### config.mk
export PLATFORM = asap7
export DESIGN_NAME = bomba_ctrl_n
export DESIGN_NICKNAME = d
export VERILOG_FILES = /design/src/rtl/bomba_pkg.sv /design/src/rtl/sensor_filtro.sv /design/src/rtl/bomba_ctrl_n.sv
export SDC_FILE = /design/constraint.sdc
export NUM_CORES = 1
export LEC_CHECK = 0
export ABC_AREA = 1
export ABC_CLOCK_PERIOD_IN_PS = 636
export BUFFER_PORTS_ARGS = -buffer_cell BUFx2_ASAP7_75t_R
export CORE_ASPECT_RATIO = 0.75
export CORE_MARGIN = 3
export CORE_UTILIZATION = 50
export CORNER = TC
export DETAILED_ROUTE_END_ITERATION = 12
export HOLD_SLACK_MARGIN = 12.0
export PLACE_DENSITY = 0.69
export SYNTH_ARGS = -nofsm -noshare
export SYNTH_HDL_FRONTEND = slang
export SYNTH_SLANG_ARGS = --single-unit
### constraint.sdc
# times in ps, capacitances in fF
create_clock -name ck -period 636 [get_ports ck]
set_input_delay 95.4 -clock ck [delete_from_list [all_inputs] [get_ports ck]]
set_output_delay 95.4 -clock ck [all_outputs]
set_load 0.5 [all_outputs]
### src/rtl/bomba_pkg.sv
// Shared types, fault codes and helper functions for the N-pump tank-fill controller.
package bomba_pkg;

  // Controller states.
  typedef enum logic [1:0] {
    REPOSO = 2'd0,
    BOMBEO = 2'd1,
    ESPERA = 2'd2,
    FALLA  = 2'd3
  } estado_t;

  // Fault codes reported on codigo_o.
  localparam logic [1:0] COD_NINGUNO  = 2'b00;
  localparam logic [1:0] COD_INVALIDO = 2'b01;
  localparam logic [1:0] COD_SECO     = 2'b10;

  // True when the low n bits of palabra are a contiguous run of 1s starting at bit 0.
  function automatic logic es_termometro(input logic [31:0] palabra, input int n);
    logic visto_cero;
    logic ok;
    visto_cero = 1'b0;
    ok         = 1'b1;
    for (int i = 0; i < 32; i++) begin
      if (i < n) begin
        if (!palabra[i]) visto_cero = 1'b1;
        else if (visto_cero) ok = 1'b0;
      end
    end
    return ok;
  endfunction

  // Number of asserted bits among the low n bits of palabra.
  function automatic int unsigned popcount(input logic [31:0] palabra, input int n);
    int unsigned cuenta;
    cuenta = 0;
    for (int i = 0; i < 32; i++) begin
      if (i < n && palabra[i]) cuenta++;
    end
    return cuenta;
  endfunction

  // Largest of three integers, used to size the shared timer width.
  function automatic int max3(input int a, input int b, input int c);
    int m;
    m = (a > b) ? a : b;
    return (m > c) ? m : c;
  endfunction

endpackage

### src/rtl/sensor_filtro.sv
// Level-sensor front end: 2-flop synchroniser, debounce and thermometer validity check.
// The accepted word, its validity and its level all update together, 2 + DEB_CYC
// cycles after a pin change. DEB_CYC must be at least 2.
module sensor_filtro
  import bomba_pkg::*;
#(
  parameter int N_NIV   = 3,
  parameter int DEB_CYC = 4,
  parameter int CNT_W   = 7
) (
  input  logic                       ck,
  input  logic                       rst_i,
  input  logic [N_NIV-1:0]           i_sensores,
  output logic [N_NIV-1:0]           o_palabra,
  output logic                       o_valida,
  output logic [$clog2(N_NIV+1)-1:0] o_nivel
);

  localparam int NW = $clog2(N_NIV + 1);
  localparam logic [CNT_W-1:0] DEB_MAX = CNT_W'(DEB_CYC);
  localparam logic [CNT_W-1:0] DEB_ULT = CNT_W'(DEB_CYC - 1);

  logic [N_NIV-1:0] r_sinc1;
  logic [N_NIV-1:0] r_sinc2;
  logic [N_NIV-1:0] r_cand;
  logic [CNT_W-1:0] r_cnt;
  logic [N_NIV-1:0] r_palabra;
  logic             r_valida;
  logic [NW-1:0]    r_nivel;
  logic             w_acepta;

  // Candidate has been stable long enough; this is its last counted cycle.
  assign w_acepta = (r_sinc2 == r_cand) && (r_cnt == DEB_ULT);

  // Two-flop synchroniser for the asynchronous sensor pins.
  // NOTE: every flop, including the synchroniser, is on the async reset so the
  // whole front end starts from a known all-zero (valid, empty tank) picture.
  always_ff @(posedge ck or negedge rst_i) begin
    if (!rst_i) begin
      r_sinc1 <= '0;
      r_sinc2 <= '0;
    end else begin
      // NOTE: non-blocking so r_sinc2 takes the old r_sinc1, forming two stages.
      r_sinc1 <= i_sensores;
      r_sinc2 <= r_sinc1;
    end
  end

  // Debounce: restart the stability count on any change, saturate once stable.
  always_ff @(posedge ck or negedge rst_i) begin
    if (!rst_i) begin
      r_cand <= '0;
      r_cnt  <= '0;
    end else if (r_sinc2 != r_cand) begin
      r_cand <= r_sinc2;
      r_cnt  <= CNT_W'(1);
    end else if (r_cnt != DEB_MAX) begin
      r_cnt <= r_cnt + 1'b1;
    end
  end

  // Accepted word with its validity and level, registered together.
  always_ff @(posedge ck or negedge rst_i) begin
    if (!rst_i) begin
      r_palabra <= '0;
      r_valida  <= 1'b1;
      r_nivel   <= '0;
    end else if (w_acepta) begin
      r_palabra <= r_cand;
      r_valida  <= es_termometro(32'(r_cand), N_NIV);
      r_nivel   <= NW'(popcount(32'(r_cand), N_NIV));
    end
  end

  assign o_palabra = r_palabra;
  assign o_valida  = r_valida;
  assign o_nivel   = r_nivel;

endmodule

### src/rtl/bomba_ctrl_n.sv
// N-pump tank-fill controller: lead/lag rotation, assist pump, minimum-off lockout,
// dry-run timeout and a latched, coded alarm cleared by acknowledge.
module bomba_ctrl_n
  import bomba_pkg::*;
#(
  parameter int N_NIV    = 3,
  parameter int N_BOMBAS = 2,
  parameter int NIV_ARR  = 1,
  parameter int DEB_CYC  = 4,
  parameter int MIN_OFF  = 16,
  parameter int T_AYUDA  = 50,
  parameter int T_SECO   = 100
) (
  input  logic                       ck,
  input  logic                       rst_i,
  input  logic [N_NIV-1:0]           sensores_i,
  input  logic                       ack_i,
  output logic [N_BOMBAS-1:0]        bomba_o,
  output logic                       alarma_o,
  output logic [1:0]                 codigo_o,
  output logic [$clog2(N_NIV+1)-1:0] nivel_o
);

  localparam int CNT_W = $clog2(max3(T_SECO, MIN_OFF, DEB_CYC) + 1);
  localparam int NW    = $clog2(N_NIV + 1);
  localparam int LW    = (N_BOMBAS > 1) ? $clog2(N_BOMBAS) : 1;

  localparam logic [CNT_W-1:0] C_AYUDA = CNT_W'(T_AYUDA);
  localparam logic [CNT_W-1:0] C_SECO  = CNT_W'(T_SECO);
  // The lockout counter starts at 1 on entry and the one REPOSO cycle before a
  // restart is also pump-off time, so leaving at MIN_OFF-1 gives MIN_OFF off cycles.
  localparam logic [CNT_W-1:0] C_ESP   = CNT_W'(MIN_OFF - 1);
  localparam logic [CNT_W-1:0] C_SAT   = {CNT_W{1'b1}};

  estado_t             r_estado;
  logic [LW-1:0]       r_lider;
  logic [CNT_W-1:0]    r_prog;
  logic [CNT_W-1:0]    r_espera;
  logic [NW-1:0]       r_nivel_ant;
  logic [N_BOMBAS-1:0] r_bomba;
  logic                r_alarma;
  logic [1:0]          r_codigo;

  estado_t             w_estado_sig;
  logic [LW-1:0]       w_lider_sig;
  logic [CNT_W-1:0]    w_prog_sig;
  logic [CNT_W-1:0]    w_espera_sig;
  logic [N_BOMBAS-1:0] w_bomba_sig;
  logic                w_alarma_sig;
  logic [1:0]          w_codigo_sig;

  logic [N_NIV-1:0]    w_palabra;
  logic                w_valida;
  logic [NW-1:0]       w_nivel;
  logic [LW-1:0]       w_lag;
  logic [N_BOMBAS-1:0] w_lider_oh;
  logic [N_BOMBAS-1:0] w_lag_oh;
  logic                w_arranque;
  logic                w_lleno;
  logic                w_sube;

  sensor_filtro #(
    .N_NIV  (N_NIV),
    .DEB_CYC(DEB_CYC),
    .CNT_W  (CNT_W)
  ) u_filtro (
    .ck        (ck),
    .rst_i     (rst_i),
    .i_sensores(sensores_i),
    .o_palabra (w_palabra),
    .o_valida  (w_valida),
    .o_nivel   (w_nivel)
  );

  // Lag pump is the next one after the lead, wrapping at N_BOMBAS.
  assign w_lag      = (r_lider == LW'(N_BOMBAS - 1)) ? '0 : r_lider + 1'b1;
  assign w_lider_oh = N_BOMBAS'(1) << r_lider;
  assign w_lag_oh   = N_BOMBAS'(1) << w_lag;
  assign w_arranque = int'(w_nivel) < NIV_ARR;
  assign w_lleno    = &w_palabra;
  assign w_sube     = w_nivel > r_nivel_ant;

  // Next-state, timer and registered-output logic; priority invalid > dry > full > start.
  always_comb begin
    // NOTE: every target gets a default first so no path leaves one unassigned (no latch).
    w_estado_sig = r_estado;
    w_lider_sig  = r_lider;
    w_prog_sig   = r_prog;
    w_espera_sig = r_espera;
    w_bomba_sig  = '0;
    w_alarma_sig = r_alarma;
    w_codigo_sig = r_codigo;

    case (r_estado)
      REPOSO: begin
        if (!w_valida) begin
          w_estado_sig = FALLA;
          w_alarma_sig = 1'b1;
          w_codigo_sig = COD_INVALIDO;
        end else if (w_arranque) begin
          w_estado_sig = BOMBEO;
          w_prog_sig   = '0;
          w_bomba_sig  = w_lider_oh;
        end
      end

      BOMBEO: begin
        if (!w_valida) begin
          w_estado_sig = FALLA;
          w_alarma_sig = 1'b1;
          w_codigo_sig = COD_INVALIDO;
        end else if (r_prog == C_SECO) begin
          w_estado_sig = FALLA;
          w_alarma_sig = 1'b1;
          w_codigo_sig = COD_SECO;
        end else if (w_lleno) begin
          w_estado_sig = ESPERA;
          w_lider_sig  = w_lag;
          w_espera_sig = CNT_W'(1);
        end else begin
          if (w_sube) w_prog_sig = '0;
          else if (r_prog != C_SAT) w_prog_sig = r_prog + 1'b1;
          w_bomba_sig = w_lider_oh;
          if (N_BOMBAS > 1 && w_prog_sig >= C_AYUDA) w_bomba_sig = w_lider_oh | w_lag_oh;
        end
      end

      ESPERA: begin
        if (!w_valida) begin
          w_estado_sig = FALLA;
          w_alarma_sig = 1'b1;
          w_codigo_sig = COD_INVALIDO;
        end else if (r_espera >= C_ESP) begin
          w_estado_sig = REPOSO;
        end else begin
          w_espera_sig = r_espera + 1'b1;
        end
      end

      FALLA: begin
        // The first fault code is held; only a valid word plus ack releases it.
        if (w_valida && ack_i) begin
          w_estado_sig = ESPERA;
          w_espera_sig = CNT_W'(1);
          w_alarma_sig = 1'b0;
          w_codigo_sig = COD_NINGUNO;
        end
      end

      default: begin
        w_estado_sig = REPOSO;
      end
    endcase
  end

  // State, lead pointer, timers and output registers.
  always_ff @(posedge ck or negedge rst_i) begin
    if (!rst_i) begin
      r_estado    <= REPOSO;
      r_lider     <= '0;
      r_prog      <= '0;
      r_espera    <= '0;
      r_nivel_ant <= '0;
      r_bomba     <= '0;
      r_alarma    <= 1'b0;
      r_codigo    <= COD_NINGUNO;
    end else begin
      r_estado    <= w_estado_sig;
      r_lider     <= w_lider_sig;
      r_prog      <= w_prog_sig;
      r_espera    <= w_espera_sig;
      r_nivel_ant <= w_nivel;
      r_bomba     <= w_bomba_sig;
      r_alarma    <= w_alarma_sig;
      r_codigo    <= w_codigo_sig;
    end
  end

  assign bomba_o  = r_bomba;
  assign alarma_o = r_alarma;
  assign codigo_o = r_codigo;
  assign nivel_o  = w_nivel;

endmodule

==> results of run 1 <==
-- cell usage after synthesis, types with 2 or more instances --
cell type    instances  share of area, %
AND2x2              10               2.3
AND3x1               9               2.1
AO21x1              11               2.6
AOI21x1              9               2.8
BUFx3                3              0.70
BUFx6f               2              0.78
DFFASRHQNx1         46                47
INVx1               38               4.4
INVx2                2              0.31
NAND2x1             34               8.0
NAND2x2              6               2.3
NAND3x1              4               1.7
NOR2x1              27               6.3
NOR2x2               4               1.6
OA21x2               3              0.82
OAI21x1             14               4.4
OAI22x1              8               3.1
OR3x1                3              0.70
OR4x2                2              0.62
XNOR2x2              2              0.86
XOR2x2               5               2.1
-- kinds of logic after synthesis --
| kind of cell | Yosys count | share of synthesized area [%] |
|---|---|---|
| AO/OA/AOI/OAI | 45 | 13.68 |
| XOR/XNOR | 8 | 3.470 |
| adder cells (fa/ha/maj) | 1 | 0.3509 |
| buffers and inverters | 51 | 7.836 |
| flip-flops | 46 | 46.63 |
| other | 1 | 0.1170 |
| AND/OR/NAND/NOR | 106 | 27.91 |
-- power by group through the flow --
| stage | Sequential (mW) | Combinational [mW] | Clock [mW] |
|---|---|---|---|
| 6_report | 0.100 | 0.115 | 0.0483 |
| 5_1_grt | 0.101 | 0.121 | 0.0514 |
| 4_1_cts | 0.100 | 0.116 | 0.0495 |
| 3_5_place_dp | 0.103 | 0.115 | 0 |
| 3_3_place_gp | 0.103 | 0.115 | 0 |
| 2_1_floorplan | 0.0988 | 0.110 | 0 |
-- cell type report --
cell class,instances,area (um2)
clock buffer,7,0.7436
clock inverter,1,0.08748
fill,387,27.91
inverter,44,2.187
multi-input combinational,160,16.99
sequential,46,17.44
tap,52,1.516
tie,46,2.012
timing repair buffer,12,0.8748
-- routing by layer --
| layer | track usage, % | vias up |
|---|---|---|
| M6 | 0 | 0 |
| M1 | - | 870 |
| M3 | 5.573 | 52 |
| M4 | 1.280 | 9 |
| M5 | 0.7269 | 0 |
| M7 | 0 | - |
| M2 | 7.420 | 1158 |
-- worst reg2reg max path, delay by kind of cell (launching register included) --
| kind | cells | stage delay [ps] |
|---|---|---|
| buffers and inverters | 1 | 11 |
| flip-flops | 1 | 96 |
| AND/OR/NAND/NOR | 8 | 193 |
-- state kept, by name, indices dropped and copies added (netlist names) --
| name | count |
|---|---|
| alarma_o | 1 |
| bomba_o | 2 |
| codigo_o | 2 |
| r_espera | 7 |
| r_estado | 2 |
| r_lider | 1 |
| r_nivel_ant | 2 |
| r_prog | 7 |
| u_filtro.o_nivel | 2 |
| u_filtro.o_palabra | 3 |
| u_filtro.o_valida | 1 |
| u_filtro.r_cand | 3 |
| u_filtro.r_cnt | 7 |
| u_filtro.r_sinc1 | 3 |
| u_filtro.r_sinc2 | 3 |
-- worst max-delay path by stage --
stage,to,slack (ps)
final,r_espera[2],319
after global routing,r_espera[3],308
after CTS,r_espera[2],319
after detailed placement,r_espera[3],325
after global placement,r_espera[2],329
after floorplan,bomba_o[0],366
-- metrics by stage --
stage / util [%] / cells
2_1_floorplan: - / 303
3_3_place_gp: 58.80 / 360
3_5_place_dp: 58.80 / 360
4_1_cts: 59.99 / 368
5_1_grt: 59.99 / 368
6_report: 59.99 / 368
==> impl_metrics.env, run 1 <==
export IMPL_dr_wl_m3_um=233
export IMPL_postCtsHoldBufs=0
export IMPL_dieArea_um2=215.7
export IMPL_port_buffers=12
export IMPL_min_period_ps=316.7
export IMPL_gp_congestion=0.5351
export IMPL_power_leakage_nw=27.33
export IMPL_min_delay_path_depth=1
export IMPL_internal_power_mw=0.1472
export IMPL_top_layer="M5"
export IMPL_nets=321
export IMPL_cts_resized=0
export IMPL_die_x_um=15.99
export IMPL_end_kind="register"
export IMPL_layout_setup_ws_ps=319.3
export IMPL_cp_num_buf_inv=1
export IMPL_layout_common_cells="46 x DFFASRHQNx1, 46 x TIEHIx1, 38 x INVx1, 34 x NAND2x1, 27 x NOR2x1"
export IMPL_p_comb_share_pct=43.6
export IMPL_synth_cell_types=37
export IMPL_power_mw=0.2633
export IMPL_drc=0
export IMPL_cts_buffers=5
export IMPL_cts_max_path_buffers=2
export IMPL_synth_top_flop_cell="DFFASRHQNx1"
export IMPL_finalHoldViolCount=0
export IMPL_yosysSeqAreaShare_pct=46.63
export IMPL_hp_start="sensores_i[1]"
export IMPL_placed_area_um2=41.01
export IMPL_postLayoutCellArea_um2=41.84
export IMPL_path_clk_slew_ps=42
export IMPL_cp_startpoint="r_prog[0]"
export IMPL_seq_power_share_pct=38.1
export IMPL_rr_endpoint="r_espera[2]"
export IMPL_drt_wirelength_per_cell_um=1.413
export IMPL_slew_headroom_pct=37.35
export IMPL_criticalPathCategory="register to register"
export IMPL_worstPathRequired_ps=675
export IMPL_route_m4_wl_um=38
export IMPL_drv_slew=0
export IMPL_status="finished clean"
export IMPL_viasPerCell=5.677
export IMPL_postRouteWirelength_um=520
export IMPL_setup_viol=0
export IMPL_syn_inst=258
export IMPL_max_stage_delay_ps=96
export IMPL_cts_tree="done"
export IMPL_num_vias=2089
export IMPL_path_max_fanout=11
export IMPL_worstPathCellList="AND2x4 > NAND2x2 > NOR2x2 > NAND2x1 > INVx1 > NOR2x1 > NAND2x1 > NAND2x1 > NAND2x1"
export IMPL_grt_pass1_wl_um=909
export IMPL_clk_latency_ps=56
export IMPL_overflow=0
export IMPL_syn_area_per_cell_um2=0.1450
export IMPL_htreeDepth=2
export IMPL_drtIter0Drc=30
export IMPL_drv_cap=0
export IMPL_fmax_ghz=3.157
export IMPL_grt_pass1_vias=1997
export IMPL_root_buffer="BUFx2"
export IMPL_area_growth_pct=11.89
export IMPL_synth_warnings=1
export IMPL_wl_m2_um=240
export IMPL_switching_share_pct=44.09
export IMPL_pwr_share_clk_pct=18.4
export IMPL_antenna_cells=0
export IMPL_cts_setup_buffers=0
export IMPL_crit_arrival_ps=355
export IMPL_dp_slack_ps=324.5
export IMPL_die_y_um=13.49
export IMPL_hold_path_class="input pin to register"
export IMPL_start_util_pct=53.62
export IMPL_powerDensity_mw_per_mm2=6293
export IMPL_grt_max_degree=47
export IMPL_cp_depth=9
export IMPL_tightest_slew_ps=200.5
export IMPL_ant_nets=0
export IMPL_post_route_period_util_pct=49.80
export IMPL_clock_sinks=46
export IMPL_synth_seq_cells=46
export IMPL_irDropWorstVdd_v=0.002090
export IMPL_reg2reg_from="r_prog[0]"
export IMPL_worstRegToRegCells=9
export IMPL_netlist_area_um2=37.40
export IMPL_fin_tns_setup_ps=0
export IMPL_drtPass1Iterations=2
export IMPL_grtUsageTotal_pct=3.088
export IMPL_finClkSkew_ps=5.710
export IMPL_io_pin_count=13
export IMPL_r2r_slack_ps=319
export IMPL_p_sw_mw=0.1161
export IMPL_rsz0062_at_grt="false"
export IMPL_whs_endpoint="u_filtro.r_sinc1[1]"
export IMPL_cpLargestDelayFamily="simple AND/OR/NAND/NOR gates"
export IMPL_placementRows=26
export IMPL_hold_worst_slack_ps=31.24
export IMPL_final_layout_size_suffix_gt1_share_pct=19.62
export IMPL_crit_slowest_cell="DFFASRHQNx1"
export IMPL_cp_common_cell="NAND2x1"
export IMPL_core_area_um2=69.75
export IMPL_synthArstFlopShare_pct=100.0
export IMPL_start_kind="register"
export IMPL_hpwl_um=401.3
Note: power is estimated with default switching activity, not from simulation.
==> inputs of run 2 (changes only) <==
--- a/config.mk
+++ b/config.mk
@@ -6,7 +6,7 @@
 export NUM_CORES = 1
 export LEC_CHECK = 0
 export ABC_AREA = 1
-export ABC_CLOCK_PERIOD_IN_PS = 636
+export ABC_CLOCK_PERIOD_IN_PS = 274
 export BUFFER_PORTS_ARGS = -buffer_cell BUFx2_ASAP7_75t_R
 export CORE_ASPECT_RATIO = 0.75
 export CORE_MARGIN = 3
@@ -14,7 +14,7 @@
 export CORNER = TC
 export DETAILED_ROUTE_END_ITERATION = 12
 export HOLD_SLACK_MARGIN = 12.0
-export PLACE_DENSITY = 0.69
+export PLACE_DENSITY = 0.72
 export SYNTH_ARGS = -nofsm -noshare
 export SYNTH_HDL_FRONTEND = slang
 export SYNTH_SLANG_ARGS = --single-unit
==> constraint.sdc (replaced) <==
# times in ps, capacitances in fF
create_clock -name ck -period 274 [get_ports ck]
set_input_delay 41.1 -clock ck [delete_from_list [all_inputs] [get_ports ck]]
set_output_delay 41.1 -clock ck [all_outputs]
set_load 0.5 [all_outputs]
==> impl_metrics.env, run 2 (synthesis gave the netlist of run 1 again) <==
export IMPL_drv_cap=0
export IMPL_grtUsageTotal_pct=3.428
export IMPL_io_pin_count=13
export IMPL_cts_max_path_buffers=2
export IMPL_reg2reg_from="r_estado[1]"
export IMPL_gp_congestion=0.5329
export IMPL_post_route_period_util_pct=96.37
export IMPL_top_regs="r_espera x7, r_prog x7, u_filtro.r_cnt x7"
export IMPL_cts_buffers=5
export IMPL_clock_sinks=46
export IMPL_grt_pass1_wl_um=1007
export IMPL_worstPathRequired_ps=309
export IMPL_dieArea_um2=215.7
export IMPL_layout_common_cells="46 x DFFASRHQNx1, 46 x TIEHIx1, 38 x INVx1, 34 x NAND2x1, 28 x BUFx2"
export IMPL_overflow=0
export IMPL_grt_max_degree=30
export IMPL_fillers=383
export IMPL_start_kind="register"
export IMPL_path_max_fanout=8
export IMPL_start_util_pct=53.62
export IMPL_cp_startpoint="r_estado[1]"
export IMPL_port_buffers=12
export IMPL_criticalPathCategory="register to register"
export IMPL_die_x_um=15.99
export IMPL_dp_slack_ps=1.500
export IMPL_drc=0
export IMPL_rsz0062_at_grt="false"
export IMPL_drtIter0Drc=29
export IMPL_fin_tns_setup_ps=0
export IMPL_core_area_um2=69.75
export IMPL_area_growth_pct=18.60
export IMPL_fmax_ghz=3.787
export IMPL_postRouteWirelength_um=571
export IMPL_placed_area_um2=42.82
export IMPL_num_vias=2313
export IMPL_r2r_slack_ps=10
export IMPL_irDropWorstVdd_v=0.005532
export IMPL_tightest_slew_ps=126.8
export IMPL_crit_arrival_ps=299
export IMPL_hold_path_class="input pin to async pin"
export IMPL_place_inst=380
export IMPL_antenna_cells=0
export IMPL_gr_usage_m2_pct=8.184
export IMPL_gr_max_usage_layer="M2"
export IMPL_drv_slew=0
export IMPL_power_leakage_nw=31.07
export IMPL_endpoint="r_prog[0]"
export IMPL_fin_cells=399
export IMPL_status="finished clean"
export IMPL_worstRegToRegCells=7
export IMPL_path_clk_slew_ps=43
export IMPL_setup_viol=0
export IMPL_grtUsagem4_pct=1.280
export IMPL_die_y_um=13.49
export IMPL_hpwl_um=463.3
export IMPL_m3_usage_pct=6.492
export IMPL_cts_tree="done"
export IMPL_powerDensity_mw_per_mm2=14290
export IMPL_clk_latency_ps=57
export IMPL_drt_wirelength_per_cell_um=1.431
export IMPL_grt_pass1_vias=2231
export IMPL_htreeDepth=2
export IMPL_finClkSkew_ps=6.343
export IMPL_rr_endpoint="r_prog[0]"
export IMPL_finalHoldViolCount=0
export IMPL_layout_setup_ws_ps=9.941
export IMPL_final_layout_size_suffix_gt1_share_pct=27.09
export IMPL_root_buffer="BUFx2"
export IMPL_nets=352
export IMPL_placementRows=26
export IMPL_post_route_util_pct=63.59
export IMPL_min_period_ps=264.1
export IMPL_drtPass1Iterations=2
export IMPL_postLayoutCellArea_um2=44.35
export IMPL_end_kind="register"
export IMPL_ant_nets=0
export IMPL_slew_headroom_pct=60.38
export IMPL_viasPerCell=5.797
[run 2: critical path: stages (launching register included)]
cell         delay (ps)
DFFASRHQNx1          79
INVx4                20
NOR2x1               25
NAND2x2              23
NOR2x2               23
NAND2x2              19
NAND2x2              26
OAI22x1              25
[run 2: what timing repair did]
action	4_1_cts	5_1_grt
gates resized for setup	1	0
setup buffers	0	1
gates cloned	0	0
endpoints found under the setup margin	2	1
hold buffers	10	0
hold endpoints to repair	30	0
[run 2: worst min-delay path by stage]
| stage | slack [ps] | startpoint | end |
|---|---|---|---|
| floorplan | 14 | rst_i | u_filtro.o_valida |
| global placement | 47 | sensores_i[2] | u_filtro.r_sinc1[2] |
| detailed placement | 47 | sensores_i[1] | u_filtro.r_sinc1[1] |
| CTS | 14 | rst_i | u_filtro.r_sinc1[2] |
| global route | 13 | rst_i | u_filtro.r_sinc1[2] |
| finish | 11 | rst_i | u_filtro.r_sinc1[2] |
[run 2: area by class of cell]
| cell class | count | area [um2] | share of cell area [%] |
|---|---|---|---|
| Clock buffer | 6 | 0.4374 | 0.9862 |
| Clock inverter | 2 | 0.1604 | 0.3616 |
| Inverter | 44 | 2.187 | 4.931 |
| Multi-Input combinational cell | 160 | 17.04 | 38.43 |
| Sequential cell | 46 | 17.44 | 39.32 |
| Tap cell | 52 | 1.516 | 3.419 |
| Tie cell | 46 | 2.012 | 4.536 |
| Timing Repair Buffer | 43 | 3.558 | 8.021 |
[run 2: per-stage QoR]
stage / power, mW / hold WS, ps
floorplan: 0.4841 / 14.43
global placement: 0.5396 / 46.67
detailed placement: 0.5443 / 46.69
CTS: 0.6356 / 14.39
global route: 0.6630 / 13.15
finish: 0.6336 / 11.49
[run 2: report_power, final]
group          total [mW]  internal [mW]  switching (mW)
sequential          0.219          0.193          0.0256
clock              0.0896         0.0256          0.0640
combinational       0.325          0.133           0.192
[run 2: routing by layer]
layer / part of all wire [%] / wire (um) / up-vias
M7: 0 / 0 / -
M6: 0 / 0 / 0
M5: 1.6 / 9 / 0
M4: 7.5 / 43 / 10
M3: 46 / 265 / 68
M2: 44 / 252 / 1303
M1: - / - / 932
